File: config.mk
export PLATFORM = ihp-sg13g2
export DESIGN_NAME = fetch_sequencer
export DESIGN_NICKNAME = d
export VERILOG_FILES = /design/src/rtl/fetch_sequencer_pkg.sv /design/src/rtl/fetch_sequencer_ras.sv /design/src/rtl/fetch_sequencer.sv
export SDC_FILE = /design/constraint.sdc
export NUM_CORES = 1
export LEC_CHECK = 0
export ABC_AREA = 1
export BUFFER_PORTS_ARGS = -buffer_cell sg13g2_buf_1
export CORE_UTILIZATION = 25
export CTS_CLUSTER_SIZE = 4
export DETAILED_ROUTE_END_ITERATION = 10
export PLACE_DENSITY = 0.45
export SYNTH_ARGS = -nofsm -noshare
export SYNTH_HDL_FRONTEND = slang
export SYNTH_HIERARCHICAL = 1
export SYNTH_SLANG_ARGS = --single-unit
File: constraint.sdc
create_clock -name clk -period 1.9 [get_ports clk]
set_input_delay 0.285 -clock clk [delete_from_list [all_inputs] [get_ports clk]]
set_output_delay 0.285 -clock clk [all_outputs]
set_load 0.05 [all_outputs]
File: src/rtl/fetch_sequencer_pkg.sv
// Shared definitions for the fetch sequencer: opcode encodings, FSM states,
// fault codes and the conditional-branch decision.
package fetch_sequencer_pkg;

   localparam int OPCODE_W = 5;

   localparam logic [OPCODE_W-1:0] OP_BEQ  = 5'b01011;
   localparam logic [OPCODE_W-1:0] OP_BNE  = 5'b01100;
   localparam logic [OPCODE_W-1:0] OP_JMP  = 5'b01101;
   localparam logic [OPCODE_W-1:0] OP_CALL = 5'b01110;
   localparam logic [OPCODE_W-1:0] OP_RET  = 5'b01111;

   localparam logic [1:0] FAULT_NONE      = 2'b00;
   localparam logic [1:0] FAULT_OVERFLOW  = 2'b01;
   localparam logic [1:0] FAULT_UNDERFLOW = 2'b10;

   typedef enum logic [1:0] {
      S_FETCH = 2'd0,
      S_WAIT  = 2'd1,
      S_ISSUE = 2'd2,
      S_HALT  = 2'd3
   } state_e;

   // Only BEQ/BNE are conditional; a branch strobe with any other opcode falls through.
   function automatic logic branch_taken(input logic [OPCODE_W-1:0] op, input logic zero);
      return ((op == OP_BEQ) && zero) || ((op == OP_BNE) && !zero);
   endfunction

endpackage

File: src/rtl/fetch_sequencer_ras.sv
// Hardware return-address stack. The pointer carries one extra bit so that
// full (sp == STACK_DEPTH) and empty (sp == 0) are distinct states.
module ras_stack #(
   parameter int ADDR_W      = 8,
   parameter int STACK_DEPTH = 8
) (
   input  logic              clk,
   input  logic              rst_n,
   input  logic              push,
   input  logic              pop,
   input  logic [ADDR_W-1:0] push_data,
   output logic [ADDR_W-1:0] top,
   output logic              full,
   output logic              empty
);

   localparam int IDX_W = $clog2(STACK_DEPTH);
   localparam int PTR_W = IDX_W + 1;

   logic [PTR_W-1:0]  sp_q, sp_d;
   logic [ADDR_W-1:0] mem_q [STACK_DEPTH];
   logic [IDX_W-1:0]  top_idx;

   assign full    = (sp_q == PTR_W'(STACK_DEPTH));
   assign empty   = (sp_q == '0);
   assign top_idx = IDX_W'(sp_q - PTR_W'(1));
   assign top     = mem_q[top_idx];

   always_comb begin
      sp_d = sp_q;
      if (push && !full)
         sp_d = sp_q + PTR_W'(1);
      else if (pop && !empty)
         sp_d = sp_q - PTR_W'(1);
   end

   // NOTE: state registers use non-blocking assignments so every flop samples pre-edge values.
   always_ff @(posedge clk or negedge rst_n) begin
      if (!rst_n)
         sp_q <= '0;
      else
         sp_q <= sp_d;
   end

   // NOTE: entries are not reset; sp alone decides which entries are meaningful.
   always_ff @(posedge clk) begin
      if (push && !full)
         mem_q[sp_q[IDX_W-1:0]] <= push_data;
   end

endmodule

File: src/rtl/fetch_sequencer.sv
// Non-pipelined instruction fetch/issue sequencer: owns the PC, fetches one word
// at a time, issues it, and resolves branch/jump/call/ret on accept.
module fetch_sequencer
   import fetch_sequencer_pkg::*;
#(
   parameter int                ADDR_W      = 8,
   parameter int                INSTR_W     = 32,
   parameter int                STACK_DEPTH = 8,
   parameter logic [ADDR_W-1:0] RESET_PC    = '0
) (
   input  logic                clk,
   input  logic                rst_n,
   output logic                imem_req,
   output logic [ADDR_W-1:0]   imem_addr,
   input  logic [INSTR_W-1:0]  imem_rdata,
   input  logic                imem_valid,
   output logic [INSTR_W-1:0]  instr,
   output logic [OPCODE_W-1:0] opcode,
   output logic                instr_valid,
   input  logic                instr_ready,
   input  logic                branch,
   input  logic                jump,
   input  logic                call,
   input  logic                ret,
   input  logic                zero_flag,
   input  logic [ADDR_W-1:0]   target_addr,
   output logic [ADDR_W-1:0]   pc,
   output logic                halted,
   output logic [1:0]          fault_code
);

   state_e               state_q, state_d;
   logic [ADDR_W-1:0]    pc_q, pc_d;
   logic [INSTR_W-1:0]   instr_q, instr_d;
   logic [1:0]           fault_q, fault_d;
   logic [ADDR_W-1:0]    pc_plus1;
   logic                 accept;
   logic                 ras_push, ras_pop, ras_full, ras_empty;
   logic [ADDR_W-1:0]    ras_top;

   assign pc_plus1    = pc_q + ADDR_W'(1);
   assign accept      = (state_q == S_ISSUE) && instr_ready;

   // The reset state is S_FETCH, so the request is gated by rst_n to stay low while in reset.
   assign imem_req    = rst_n && (state_q == S_FETCH);
   assign imem_addr   = pc_q;
   assign instr       = instr_q;
   assign opcode      = instr_q[INSTR_W-1 -: OPCODE_W];
   assign instr_valid = (state_q == S_ISSUE);
   assign pc          = pc_q;
   assign halted      = (state_q == S_HALT);
   assign fault_code  = fault_q;

   ras_stack #(
      .ADDR_W      (ADDR_W),
      .STACK_DEPTH (STACK_DEPTH)
   ) u_ras (
      .clk       (clk),
      .rst_n     (rst_n),
      .push      (ras_push),
      .pop       (ras_pop),
      .push_data (pc_plus1),
      .top       (ras_top),
      .full      (ras_full),
      .empty     (ras_empty)
   );

   // NOTE: every output of this block gets a default first, so no path can infer a latch.
   always_comb begin
      state_d  = state_q;
      pc_d     = pc_q;
      instr_d  = instr_q;
      fault_d  = fault_q;
      ras_push = 1'b0;
      ras_pop  = 1'b0;

      case (state_q)
         S_FETCH: state_d = S_WAIT;
         S_WAIT: begin
            if (imem_valid) begin
               instr_d = imem_rdata;
               state_d = S_ISSUE;
            end
         end
         S_ISSUE: begin
            if (accept) begin
               state_d = S_FETCH;
               pc_d    = pc_plus1;
               if (ret) begin
                  if (ras_empty) begin
                     pc_d    = pc_q;
                     fault_d = FAULT_UNDERFLOW;
                     state_d = S_HALT;
                  end else begin
                     ras_pop = 1'b1;
                     pc_d    = ras_top;
                  end
               end else if (call) begin
                  if (ras_full) begin
                     pc_d    = pc_q;
                     fault_d = FAULT_OVERFLOW;
                     state_d = S_HALT;
                  end else begin
                     ras_push = 1'b1;
                     pc_d     = target_addr;
                  end
               end else if (jump) begin
                  pc_d = target_addr;
               end else if (branch && branch_taken(opcode, zero_flag)) begin
                  pc_d = target_addr;
               end
            end
         end
         S_HALT:  state_d = S_HALT;
         default: state_d = S_HALT;
      endcase
   end

   always_ff @(posedge clk or negedge rst_n) begin
      if (!rst_n) begin
         state_q <= S_FETCH;
         pc_q    <= RESET_PC;
         instr_q <= '0;
         fault_q <= FAULT_NONE;
      end else begin
         state_q <= state_d;
         pc_q    <= pc_d;
         instr_q <= instr_d;
         fault_q <= fault_d;
      end
   end

endmodule

==> results.py <==
metrics = {
    "run_status": {
        "outcome": "finished, violations left",
        "failed_checks": "max-fanout violations",
    },
    "pwr": {
        "leakage_uw": 1.736,
        "p_total_uw": 10100,
        "ir_drop_uv": 26330,
        "p_per_area_nw_per_um2": 857.2,
    },
    "worst_hold_path": {
        "hold_end": "instr[27]$_DFFE_PN0P_",
        "holdPathStages": 3,
        "hold_class": "primary input to flop",
        "min-delay-start": "imem_rdata[27]",
    },
    "sta": {
        "slew_headroom": 0.8299,
        "rsz0062_at_grt": "no",
        "maxSlewViolCount": 0,
        "finalClockSkew_ps": 6.049,
        "setup_viol": 0,
        "fin_hold_ws_ps": 145.2,
        "drv_fanout": 1,
        "finalCritPeriodShare": 0.8662,
        "fmaxAchievable_ghz": 0.6076,
        "finalHoldViolCount": 0,
        "worstMarginPinSlew_ps": 426.5,
        "fin_crit_ps": 1646,
        "tns_ps": 0,
    },
    "synthesis": {
        "synth_area_um2": 9823,
        "synth_area_leader_cell": "dfrbpq_1",
        "ys_types": 31,
        "avgSynthCellArea_um2": 16.73,
        "synth_top_area_share": 0.5586,
        "ys_warn_count": 4,
        "ys_seq_area_frac": 0.5586,
        "synthTopCellsByArea": "dfrbpq_1 (56%), nand2_1 (8.7%), o21ai_1 (7.7%)",
        "ys_ff_latch": 112,
        "synthCells": 587,
    },
    "clock_tree": {
        "cts_resized": 0,
        "path_clk_slew_ps": 30,
        "cts_buffer_depth": 2,
        "cts-htree-levels": 4,
        "clk_latency_ps": 300,
        "numCtsBuffers": 17,
        "numClockSinks": 112,
        "postCtsSetupRepairBufs": 0,
        "ctsRootBufferMaster": "buf_8",
        "holdBufCountCts": 0,
        "cts_tree": "done",
    },
    "setup_path": {
        "crit_fanout": 7,
        "end_kind": "flop",
        "rr_endpoint": "u_ras/mem_q[1][2]$_DFFE_PP_",
        "start_kind": "flop",
        "reg2reg_from": "u_ras/sp_q[1]$_DFFE_PN0P_",
        "r2r_cells": 8,
        "cp.required_ps": 2070,
        "regToRegSetupSlack_ps": 250,
        "arrival_ps": 1810,
        "path_class": "flop to flop",
    },
    "cells_and_area": {
        "antenna_cells": 0,
        "drive_above_1_share": 0.06258,
        "finalInstanceArea_um2": 11780,
        "utilization": 0.3030,
        "final_common_cell": "buf_1",
        "area_growth_pct": 19.91,
        "layout_common_cells": "buf_1 (148), nand2_1 (118), dfrbpq_1 (112), o21ai_1 (83), tiehi (64)",
        "nNetsFinal": 834,
    },
    "die": {
        "core_area_um2": 38870,
        "start_util": 0.2527,
        "rows": 52,
        "io_pins": 107,
        "dieArea_um2": 54390,
        "fp.dieH_um": 233.2,
        "die_w_um": 233.2,
        "tap_cells": 0,
    },
    "detailed_routing": {
        "vias": 4435,
        "drtIter0Drc": 146,
        "viasPerCell": 5.664,
        "drc_errors": 0,
        "wl_per_cell_um": 28.13,
        "antenna_left": 0,
        "wl_mm": 22.03,
        "dr.pass1.iters": 4,
    },
    "job": {
        "maxCapViolations": 0,
    },
    "grt": {
        "grt.overflow.total": 0,
        "grt_use_total": 0.05508,
        "grt_pass1_wl_mm": 33.28,
        "grt_pass1_vias": 4636,
        "grt_max_degree": 17,
        "antenna_found_initial": 0,
    },
    "placement": {
        "gp_congestion": 0.5102,
        "io_buffers": 106,
        "dp_hpwl_mm": 17.63,
        "post_dp_cell_area_um2": 11030,
    },
}
-- report_power, final --
part           internal, uW  switching (uW)
clock                  1260             676
sequential             4490             382
combinational           942            2340
total                  6700            3400
-- layout make-up --
cell class | count | area [um^2]
clock buffers | 17 | 749.3
repair buffers | 153 | 1139
inverters | 52 | 293.9
multi-input cells | 385 | 3645
tie cells | 64 | 464.5
flip-flops and latches | 112 | 5487
fillers | 2637 | 27090
-- Yosys cell counts (all sizes together) --
master / instances
nand2: 128
dfrbpq: 112
o21ai: 83
inv: 52
a21oi: 40
buf: 37
nor2: 34
mux2: 30
a22oi: 18
nand3: 16
nor2b: 15
nor3: 7
xnor2: 4
nand2b: 3
nand4: 2
a21o: 1
and3: 1
nand3b: 1
nor4: 1
tiehi: 1
xor2: 1
-- state kept, by name, summed over array words and instances (netlist names) --
| name | flops |
|---|---|
| instr | 32 |
| u_ras/sp_q | 4 |
| fault_code | 2 |
| u_ras/mem_q | 64 |
| imem_addr | 8 |
| state_q | 2 |
-- through the flow --
stage	setup slack [ps]	std cells
global route	74.13	783
finish	254.2	783
global placement	219.6	766
detailed placement	225.1	766
floorplan	206.8	650
CTS	233.5	783
-- critical path: stages (launching register included) --
cell,delay [ps]
dfrbpq_1,230
nor2_2,100
nand3_1,100
inv_1,70
nor3_1,110
buf_1,180
nand4_1,410
buf_1,220
o21ai_1,100
-- how the worst max path moves through the flow --
stage / startpoint / end / depth (start not counted)
final: u_ras/sp_q[1]$_DFFE_PN0P_ / u_ras/mem_q[1][2]$_DFFE_PP_ / 8
after detailed placement: ret / u_ras/mem_q[1][3]$_DFFE_PP_ / 8
after floorplan: state_q[1]$_DFFE_PN0P_ / u_ras/mem_q[5][2]$_DFFE_PP_ / 9
after global routing: state_q[1]$_DFFE_PN0P_ / u_ras/mem_q[1][3]$_DFFE_PP_ / 8
after CTS: u_ras/sp_q[1]$_DFFE_PN0P_ / u_ras/mem_q[1][3]$_DFFE_PP_ / 8
after global placement: ret / u_ras/mem_q[1][3]$_DFFE_PP_ / 8
-- metal layers --
layer,up-vias,global-route usage,share of wire,routed length [um]
Metal1,2353,-,-,-
Metal2,2037,0.1278,0.50,11030
Metal3,45,0.09545,0.48,10670
Metal4,0,0,0.015,327
Metal5,-,0,0,0
-- cell families after synthesis --
kind of cell           count (synthesis)  synth area share
AND/OR/NAND/NOR                      208            0.1735
AO/OA/AOI/OAI                        142            0.1348
flip-flops                           112            0.5586
buffers and inverters                 89           0.06964
multiplexers                          30           0.05542
XOR/XNOR                               5          0.007389
other                                  1         0.0007389
Power figures use the tool's default switching activity.
